===== config.mk =====
export PLATFORM = ihp-sg13g2
export DESIGN_NAME = eva_mem_req_ctrl
export DESIGN_NICKNAME = d
export VERILOG_FILES = /design/src/rtl/eva_mem_req_ctrl.sv
export SDC_FILE = /design/constraint.sdc
export NUM_CORES = 1
export LEC_CHECK = 0
export BUFFER_PORTS_ARGS = -buffer_cell sg13g2_buf_2
export CAP_MARGIN = 20
export CORE_MARGIN = 20
export CORE_UTILIZATION = 59
export DETAILED_ROUTE_END_ITERATION = 12
export PLACE_DENSITY = 0.88
export SLEW_MARGIN = 20
export SYNTH_ARGS = -nofsm -noshare
export SYNTH_HDL_FRONTEND = slang
export SYNTH_SLANG_ARGS = --single-unit

===== constraint.sdc =====
create_clock -name clk -period 2.2 [get_ports clk]
set_clock_uncertainty 0.1 [all_clocks]
set_input_delay 0.33 -clock clk [delete_from_list [all_inputs] [get_ports clk]]
set_output_delay 0.33 -clock clk [all_outputs]
set_load 0.02 [all_outputs]

===== src/rtl/eva_mem_req_ctrl.sv =====
// eva_mem_req_ctrl: valid/ready request front end for the EVA_MEM_WRAP memory with a credit-protected response FIFO
//
// Optional feature: define EVA_MEM_WR_ACK_EN so every accepted write (mask 0 included) returns one
// response entry with rsp_wr=1 and rsp_rdata=0, in order with reads. Undefined: writes are silent.
//
// Ports:
//   clk, rst_n                      clock; asynchronous active-low reset
//   req_valid/req_ready             request handshake (accept when both high)
//   req_wr, req_addr, req_wdata     request kind, address, write data
//   req_mask                        per-lane write enable (ignored for reads)
//   rsp_valid/rsp_ready             response FIFO head handshake (pop when both high)
//   rsp_rdata, rsp_wr               head read data, head-is-write-ack flag
//   mem_rd, mem_we, mem_addr,       registered memory pins
//   mem_wdata
//   mem_rdata                       memory read data, valid one cycle after the sampling edge
module eva_mem_req_ctrl #(
    parameter int WIDTH     = 32,
    parameter int MASKBITS  = 1,
    parameter int RSP_DEPTH = 4
) (
    input  logic                clk,
    input  logic                rst_n,
    input  logic                req_valid,
    output logic                req_ready,
    input  logic                req_wr,
    input  logic [31:0]         req_addr,
    input  logic [WIDTH-1:0]    req_wdata,
    input  logic [MASKBITS-1:0] req_mask,
    output logic                rsp_valid,
    input  logic                rsp_ready,
    output logic [WIDTH-1:0]    rsp_rdata,
    output logic                rsp_wr,
    output logic                mem_rd,
    output logic [MASKBITS-1:0] mem_we,
    output logic [31:0]         mem_addr,
    output logic [WIDTH-1:0]    mem_wdata,
    input  logic [WIDTH-1:0]    mem_rdata
);
    localparam int AW = $clog2(RSP_DEPTH);
    localparam int CW = $clog2(RSP_DEPTH + 1);
    localparam logic [AW:0] PTR_ONE = (AW + 1)'(1);

    logic [CW-1:0]    cnt;
    logic [AW:0]      wp, rp;
    logic [WIDTH-1:0] dmem [RSP_DEPTH];
    logic             rd_pend;
    logic             acc, pop, push, inc;
    logic [WIDTH-1:0] push_data;

    // Credits cover issue stage, capture stage and FIFO, so a push never meets a full FIFO.
    assign req_ready = cnt < CW'(RSP_DEPTH);
    assign acc       = req_valid & req_ready;
    // Pointers carry one extra wrap bit so full and empty are distinguishable.
    assign rsp_valid = wp != rp;
    assign pop       = rsp_valid & rsp_ready;
    assign rsp_rdata = rsp_valid ? dmem[rp[AW-1:0]] : '0;

`ifdef EVA_MEM_WR_ACK_EN
    logic wack_iss, wack_pend;
    logic wmem [RSP_DEPTH];

    assign inc       = acc;
    assign push      = rd_pend | wack_pend;
    assign push_data = rd_pend ? mem_rdata : '0;
    assign rsp_wr    = rsp_valid & wmem[rp[AW-1:0]];

    // Write acks travel through the same two stages as reads to keep responses in order.
    always_ff @(posedge clk or negedge rst_n) begin
        if (!rst_n) begin
            wack_iss  <= 1'b0;
            wack_pend <= 1'b0;
        end else begin
            wack_iss  <= acc & req_wr;
            wack_pend <= wack_iss;
        end
    end

    always_ff @(posedge clk) begin
        if (push) wmem[wp[AW-1:0]] <= wack_pend;
    end
`else
    assign inc       = acc & ~req_wr;
    assign push      = rd_pend;
    assign push_data = mem_rdata;
    assign rsp_wr    = 1'b0;
`endif

    always_ff @(posedge clk or negedge rst_n) begin
        if (!rst_n) begin
            mem_rd    <= 1'b0;
            mem_we    <= '0;
            mem_addr  <= '0;
            mem_wdata <= '0;
            rd_pend   <= 1'b0;
            cnt       <= '0;
            wp        <= '0;
            rp        <= '0;
        end else begin
            mem_rd  <= acc & ~req_wr;
            mem_we  <= (acc & req_wr) ? req_mask : '0;
            if (acc) mem_addr <= req_addr;
            if (acc & req_wr) mem_wdata <= req_wdata;
            // Set on the edge the memory samples mem_rd; data is captured on the next edge.
            rd_pend <= mem_rd;
            cnt     <= cnt + CW'(inc) - CW'(pop);
            if (push) wp <= wp + PTR_ONE;
            if (pop) rp <= rp + PTR_ONE;
        end
    end

    always_ff @(posedge clk) begin
        if (push) dmem[wp[AW-1:0]] <= push_data;
    end
endmodule


==> summary.txt, run 1 <==
Placement
  – RePlAce Congestion: 0.595
  – Detail Placement HPWL: 24300 µm
  – Number of port buffers: 201

Setup path
  – Crit Path Category: flip-flop to primary output
  – Worst reg2reg setup slack: 0.66 ns
  – WP data arrival: 1.44 ns
  – Delay-heaviest family, CP: buffers and inverters
  – Slowest cell delay on critical path: 0.38 ns
  – CP Capture Type: primary output
  – CP bufs+invs: 2
  – R2r startpoint: cnt[2]
  – CP cell instances: buf_1 > mux4_1 > and2_1 > buf_2
  – Critical Path RT: 1.77 ns
  – Max stage delay cell, worst path: buf_1
  – R2r endpoint: mem_addr[10]
  – Crit start category: flip-flop
  – Crit-path max FO: 8
  – Reg2Reg Depth: 4

Layout
  – Post-layout nets: 1019
  – Area grow syn2layout: 25.4%
  – Commonest cells after routing, fill and taps aside: 204 x dfrbpq_1, 202 x buf_2, 192 x mux2_1
  – Share of cells above drive strength 1: 26.1%
  – Most common cell after layout, fill and taps aside: dfrbpq_1
  – Ant diodes: 0

Outcome
  – Outcome: finished clean

Timing
  – Final critical-path required period: 1.87 ns
  – Fin. max-slew vios: 0
  – Max-Slew Margin vs Limit: 81.9%
  – Max-fanout violation count: 0
  – Final setup viols: 0
  – RSZ-0062 raised after global routing: false
  – Period utilization: 85.2%
  – Setup TNS: 0 ns
  – F_max: 534 MHz
  – Worst Tran Pin Value: 0.455 ns
  – Hold Vio Cnt, Final: 0

CTS
  – Resize count post-CTS: 0
  – Total clock sinks: 204
  – Htree depth: 2
  – CTS tree: built
  – Post-CTS Setup Inserts: 0
  – Hold_buf cts: 0
  – Clk root buf: buf_8
  – Max Buffers Root-to-Sink: 3
  – CTS clk-pin slew, worst paths: 0.03 ns
  – Clock buffer count from CTS: 31
  – Worst-Skew Late Latency: 0.29 ns

Logic synthesis
  – Register area share after synthesis: 62.7%
  – Synth Register Bits: 204
  – Yosys warns: 1
  – Mean Syn Cell Area: 29.7 µm²
  – Post-synthesis cell area: 0.0159 mm²
  – Mapped Cells: 537
  – Synth cell types: 27

Worst hold path
  – Type of the worst min-delay path: input port to flip-flop
  – Hold Startpoint: req_mask
  – WHS Path Cells: 2
  – Hold EP: mem_we

Route
  – Drt initial violations: 237
  – Vias: 5336
  – Vias per cell: 5.81
  – Drt wl/cell: 33.9 µm
  – Drt first pass iters: 4
  – Final wirelength: 31100 µm
  – ANT nets after route: 0
  – DRC: 0

Floorplanning
  – Die Ht: 204 µm
  – Die X: 204 µm
  – # Taps: 0
  – Total I/O pin count: 203
  – Core area: 0.0261 mm²
  – Site Rows: 42
  – Starting Density: 61.1%
  – Die footprint: 0.0417 mm²

GRT
  – Gr usage total: 9.60%
  – Vias in the first global route: 5889
  – Initial antenna violation count: 0
  – Largest net degree at the start of global routing: 9
  – First-pass GRT wire length: 46400 µm
  – Overflow after GRT: 0

Power and ir drop
  – Total Power: 15.9 mW
  – Pwr Density: 798 mW/mm²
  – Maximum VDD drop: 0.00713 V
  – Static Leak: 555 nW

Run
  – Max-Cap Viols: 0
-- worst max path at each step --
stage / start / to / slack, ns / cells past startpoint
after floorplan: rp[0] / rsp_rdata[10] / 0.90 / 4
after detailed placement: req_valid / mem_addr[16] / 0.51 / 5
after global placement: rp[1] / rsp_rdata[29] / 0.63 / 5
after CTS: rp[0] / rsp_rdata[19] / 0.28 / 4
after global routing: rp[1] / rsp_rdata[12] / 0.19 / 6
final: rp[0] / rsp_rdata[19] / 0.33 / 4
-- power by group --
group	total [mW]	switching [mW]	internal, mW
Sequential	8.16	0.697	7.47
Clock	3.04	1.03	2.01
Combinational	4.74	2.17	2.56
-- sequential cells by signal, summed over array words and instances (netlist names) --
signal and cells:
cnt 3, mem_we 1, mem_addr 32, rp 3, mem_rd 1, wp 3
dmem 128, mem_wdata 32, push 1
-- stage by stage --
stage / utilization [%] / hold WS [ns] / cells / setup slack, ns / cell area (µm²)
2_1_floorplan: - / 0.151 / 664 / 0.902 / 16900
3_3_place_gp: 71.3 / 0.103 / 884 / 0.625 / 18600
3_5_place_dp: 71.3 / 0.0967 / 884 / 0.513 / 18600
4_1_cts: 76.7 / 0.0941 / 918 / 0.281 / 20000
5_1_grt: 76.7 / 0.0881 / 918 / 0.194 / 20000
6_report: 76.7 / 0.109 / 918 / 0.326 / 20000
-- kinds of logic after synthesis --
| group | synth area share, % |
|---|---|
| xor gates and xnor gates | 1.09 |
| buffers and inverters | 3.26 |
| muxes | 29.5 |
| and+or+nand+nor | 3.12 |
| DFF | 62.7 |
| other | 0.0911 |
| AOI/OAI and AO/OA | 0.182 |
-- worst register-to-register path, stage delays in order (launching register included) --
cell	delay [ns]
dfrbpq_1	0.22
nor2b_1	0.34
buf_1	0.27
buf_1	0.26
mux2_1	0.23
-- cell usage after synthesis, drive strengths merged --
| library cell | n | area share (%) |
|---|---|---|
| nand4 | 1 | 0.068 |
| nand2 | 3 | 0.16 |
| xor2 | 2 | 0.18 |
| nor3 | 2 | 0.16 |
| and3 | 2 | 0.16 |
| nand3b | 1 | 0.080 |
| inv | 3 | 0.10 |
| a22oi | 1 | 0.068 |
| nand3 | 5 | 0.28 |
| mux2 | 192 | 22 |
| buf | 37 | 3.2 |
| xnor2 | 10 | 0.91 |
| nor4 | 1 | 0.068 |
| o21ai | 2 | 0.11 |
| and2 | 33 | 1.9 |
| tiehi | 1 | 0.046 |
| mux4 | 32 | 7.7 |
| tielo | 1 | 0.046 |
| nor2 | 1 | 0.068 |
| nor2b | 3 | 0.19 |
| dfrbpq | 204 | 63 |
-- final cells by class --
class	instances	area (µm²)
flip-flops and latches	204	9990
fillers	934	6080
multi-input cells	291	5400
repair buffers	257	2230
clock buffers	33	1390
tie cells	129	936
inverters	3	16.3
clock inverters	1	10.9
-- layer usage --
layer / part of all wire [%] / routed length [µm] / GRT usage (%)
Metal5: 0 / 0 / 0
Metal3: 42 / 13100 / 14.3
Metal2: 57 / 17800 / 25.4
Metal4: 0.83 / 258 / 0
Power figures use the tool's default switching activity.
==> run 2, diff against run 1 <==
Settings changed: PLACE_DENSITY 0.88 to 0.91.
==> run 2 against run 1 <==
Against the previous run: maximum frequency down 1.9%; worst setup slack worse by 0.036 ns; sequential power about the same; global-route usage down 0.13 points; cell area about the same; critical path depth unchanged; hold slack worse by 0.012 ns; register-to-register slack better by 0.12 ns.
==> summary.txt, run 2 (synthesis gave the netlist of run 1 again) <==
GRT
  – Overflow after GRT: 0
  – Largest net degree at the start of global routing: 9
  – Gr usage total: 9.47%
  – First-pass GRT wire length: 45300 µm
  – Initial antenna violation count: 0
  – Vias in the first global route: 5833

Run
  – Max-Cap Viols: 0

Setup path
  – R2r endpoint: mem_addr[14]
  – WP data arrival: 1.48 ns
  – Critical Path RT: 1.77 ns
  – Worst reg2reg setup slack: 0.78 ns
  – Reg2Reg Depth: 5
  – R2r startpoint: cnt[2]
  – CP Capture Type: primary output
  – Crit start category: flip-flop
  – Crit Path Category: flip-flop to primary output
  – Crit-path max FO: 8

CTS
  – Worst-Skew Late Latency: 0.30 ns
  – CTS clk-pin slew, worst paths: 0.03 ns
  – Clock buffer count from CTS: 31
  – Post-CTS Setup Inserts: 0
  – Clk root buf: buf_8
  – CTS tree: built
  – Hold_buf cts: 0
  – Resize count post-CTS: 0
  – Htree depth: 2
  – Max Buffers Root-to-Sink: 3
  – Total clock sinks: 204

Timing
  – PnR worst setup slack: 0.291 ns
  – Fin. max-slew vios: 0
  – Period utilization: 86.8%
  – Final critical-path required period: 1.91 ns
  – Fin Hold WS: 0.0972 ns
  – F_max: 524 MHz
  – Max-Slew Margin vs Limit: 83.0%
  – Final setup viols: 0
  – Worst Tran Pin Value: 0.425 ns
  – RSZ-0062 raised after global routing: false
  – Hold Vio Cnt, Final: 0
  – Max-fanout violation count: 0
  – Setup TNS: 0 ns

Layout
  – Ant diodes: 0
  – Area grow syn2layout: 25.4%
  – Most common cell after layout, fill and taps aside: buf_2
  – Max reg flops: 128
  – Post-layout nets: 1018
  – Share of cells above drive strength 1: 26.5%
  – Post-route insts no fill: 917
  – Commonest cells after routing, fill and taps aside: 205 x buf_2, 204 x dfrbpq_1, 192 x mux2_1
  – Fillers: 926

Power and ir drop
  – Proportion of power drawn by flip-flops and latches: 51.2%
  – Pwr Density: 796 mW/mm²
  – Internal Power: 12.0 mW
  – Combinational power share: 29.6%
  – Total Power: 15.9 mW
  – Sw frac: 24.3%
  – Clock share of power: 19.2%
  – P_sw: 3.86 mW
  – Static Leak: 558 nW
  – Maximum VDD drop: 0.00628 V

Route
  – Drt first pass iters: 4
  – Final wirelength: 30500 µm
  – DRC: 0
  – Wl on Metal2: 17700 µm
  – DR WL Metal4: 500 µm
  – Metal3 Wirelength: 12300 µm
  – ANT nets after route: 0
  – Drt wl/cell: 33.3 µm
  – Vias: 5330
  – Vias per cell: 5.81
  – Drt initial violations: 235

Placement
  – Number of port buffers: 201
  – RePlAce Congestion: 0.569
  – Placed Cells: 883
  – Dpl ws: 0.570 ns
  – Detail Placement HPWL: 23800 µm

Floorplanning
  – Total I/O pin count: 203
  – Die Ht: 204 µm
  – Site Rows: 42
  – Core area: 0.0261 mm²
  – Starting Density: 61.1%
  – Die X: 204 µm
  – Die footprint: 0.0417 mm²
  – # Taps: 0

Worst hold path
  – Hold EP: mem_we
  – Hold Startpoint: req_mask
  – Type of the worst min-delay path: input port to flip-flop
  – WHS Path Cells: 2

Outcome
  – Outcome: finished clean
-- run 2: worst max-delay path by stage --
stage,startpoint,to,slack [ns],depth (start not counted)
2_1_floorplan,rp[0],rsp_rdata[10],0.90,4
3_3_place_gp,rp[0],rsp_rdata[18],0.62,4
3_5_place_dp,req_valid,mem_addr[16],0.57,6
4_1_cts,rp[0],rsp_rdata[1],0.25,4
5_1_grt,rp[0],rsp_rdata[1],0.17,4
6_report,rp[0],rsp_rdata[1],0.29,4
-- run 2: final cells by class --
cell class	count	area [µm²]	share of cell area, %
flip-flops and latches	204	9990	50.0
repair buffers	256	2230	11.2
clock inverters	1	10.9	0.0545
clock buffers	33	1390	6.95
inverters	3	16.3	0.0817
tie cells	129	936	4.69
multi-input cells	291	5400	27.0
-- run 2: worst max-delay path, stage by stage (launching register included) --
cell      delay [ns]
dfrbpq_1        0.27
buf_1           0.38
mux4_1          0.33
and2_1          0.09
buf_2           0.10
-- run 2: power groups by stage --
stage	combinational [mW]	sequential, mW	clock (mW)
after floorplan	2.96	8.24	0
after global placement	4.61	8.08	0
after detailed placement	4.73	8.19	0
after CTS	4.78	8.15	3.07
after global routing	5.03	8.28	3.19
final	4.71	8.14	3.05
-- run 2: metal layers --
metal   GRT usage (%)  vias to the layer above  share of wire (%)
Metal5              0                        -                  0
Metal1              -                     2766                  -
Metal2           25.3                     2502                 58
Metal4          0.190                        0                1.6
Metal3           13.7                       62                 40
-- run 2: per-stage QoR --
| step | instance area, µm² | util, % |
|---|---|---|
| 2_1_floorplan | 16900 | - |
| 6_report | 20000 | 76.7 |
| 5_1_grt | 20000 | 76.7 |
| 4_1_cts | 20000 | 76.7 |
| 3_5_place_dp | 18600 | 71.3 |
| 3_3_place_gp | 18600 | 71.3 |
==> run 3, diff against run 2 <==
Settings changed: GPL_TIMING_DRIVEN from default to 0.
==> run 3 against run 2 <==
Against the previous run: hold slack worse by 0.0026 ns; first-iteration DRC count fell by 21%; register-to-register slack lost 0.02 ns; critical endpoint is now rsp_rdata[30]; critical path depth rose by 3; via count shrank 0.94%; combinational power is 4.7% higher; non-clock buffer count up 24.
==> summary.txt, run 3 (synthesis gave the netlist of run 1 again) <==
Layout
  – Most common cell after layout, fill and taps aside: buf_2
  – Final Util: 78.3%
  – Max reg flops: 128
  – Post-route insts no fill: 941
  – Fin area: 0.0204 mm²
  – Share of cells above drive strength 1: 29.5%
  – FF+latch area: 0.00999 mm²
  – Ant diodes: 0
  – Commonest cells after routing, fill and taps aside: 220 x buf_2, 204 x dfrbpq_1, 192 x mux2_1
  – Area grow syn2layout: 28.0%
  – Fillers: 913
  – Multi-input gate area: 0.00540 mm²
  – Post-layout nets: 1042

Setup path
  – Crit Path Category: flip-flop to primary output
  – CP Capture Type: primary output
  – R2r startpoint: push
  – Crit start category: flip-flop
  – Crit path launch: rp[0]
  – Critical Path RT: 1.77 ns
  – Worst reg2reg setup slack: 0.76 ns
  – Reg2Reg Depth: 5
  – Crit-path max FO: 8
  – WP data arrival: 1.63 ns

Timing
  – Final setup viols: 0
  – Max-Slew Margin vs Limit: 84.8%
  – Fin Hold WS: 0.0946 ns
  – Max-fanout violation count: 0
  – Setup TNS: 0 ns
  – Worst Tran Pin Value: 0.381 ns
  – Period utilization: 93.8%
  – Hold Vio Cnt, Final: 0
  – RSZ-0062 raised after global routing: false
  – PnR worst setup slack: 0.135 ns
  – Fin. max-slew vios: 0
  – F_max: 484 MHz
  – Final critical-path required period: 2.06 ns

Power and ir drop
  – Static Leak: 539 nW
  – Maximum VDD drop: 0.0157 V
  – Pwr Density: 787 mW/mm²
  – Total Power: 16.1 mW

Placement
  – RePlAce Congestion: 0.566
  – Detail Placement HPWL: 23500 µm
  – Post-DP Area: 0.0190 mm²
  – Placed Cells: 907
  – Number of port buffers: 201
  – Dpl ws: 0.0875 ns

Floorplanning
  – Starting Density: 61.1%
  – # Taps: 0
  – Die X: 204 µm
  – Die footprint: 0.0417 mm²
  – Die Ht: 204 µm
  – Site Rows: 42
  – Total I/O pin count: 203
  – Core area: 0.0261 mm²

Worst hold path
  – Hold Startpoint: req_mask
  – WHS Path Cells: 2
  – Type of the worst min-delay path: input port to flip-flop

Route
  – Drt initial violations: 185
  – ANT nets after route: 0
  – Drt wl/cell: 32.6 µm
  – Vias: 5280
  – Vias per cell: 5.61
  – Final wirelength: 30600 µm
  – Drt first pass iters: 4
  – DRC: 0

CTS
  – Clock buffer count from CTS: 31
  – Htree depth: 2
  – Max Buffers Root-to-Sink: 3
  – Total clock sinks: 204
  – Worst-Skew Late Latency: 0.30 ns
  – Clk root buf: buf_8
  – CTS clk-pin slew, worst paths: 0.03 ns
  – CTS tree: built

GRT
  – Initial antenna violation count: 0
  – Largest net degree at the start of global routing: 9
  – Gr usage total: 9.65%
  – Vias in the first global route: 5899
  – First-pass GRT wire length: 45600 µm
  – Overflow after GRT: 0

Outcome
  – Outcome: finished clean

Run
  – Max-Cap Viols: 0
==> run 3: critical path, stage by stage (launching register included) <==
cell and delay, ns:
dfrbpq_1 0.18, buf_8 0.08, buf_4 0.14, buf_2 0.11, buf_1 0.32, mux4_1 0.32, and2_1 0.08, buf_2 0.11
==> run 3: timing repair <==
item                       in CTS  in global routing
resized for setup               5                  3
setup endpoints to repair      28                 25
pin swaps                       0                  0
hold buffers                    0                  0
setup buffers                   0                  0
==> run 3: cell type report <==
type	instances	area share (%)
multi-input cells	291	26.5
inverters	3	0.0801
clock inverters	1	0.0534
tie cells	129	4.59
plain buffers	37	2.46
repair buffers	243	10.5
flip-flops and latches	204	49.0
clock buffers	33	6.80
==> run 3: layer usage <==
metal	GRT usage, %	part of all wire, %	routed length, µm
Metal2	25.5	58	17800
Metal3	14.4	42	12700
Metal4	0	0.38	115
Metal5	0	0	0
==> run 3: path summary, 6_finish.rpt <==
check,end
setup / recovery,rsp_rdata[30]
hold / removal,mem_we
setup reg to reg,dmem[0][3]
hold reg to reg,push
max in group asynchronous,mem_wdata[14]
min in group asynchronous,mem_rd
==> run 3: report_power, final <==
group / total [mW] / internal, mW / switching [mW]
combinational: 4.93 / 2.71 / 2.22
clock: 3.04 / 2.01 / 1.04
sequential: 8.08 / 7.47 / 0.613
total: 16.1 / 12.2 / 3.87
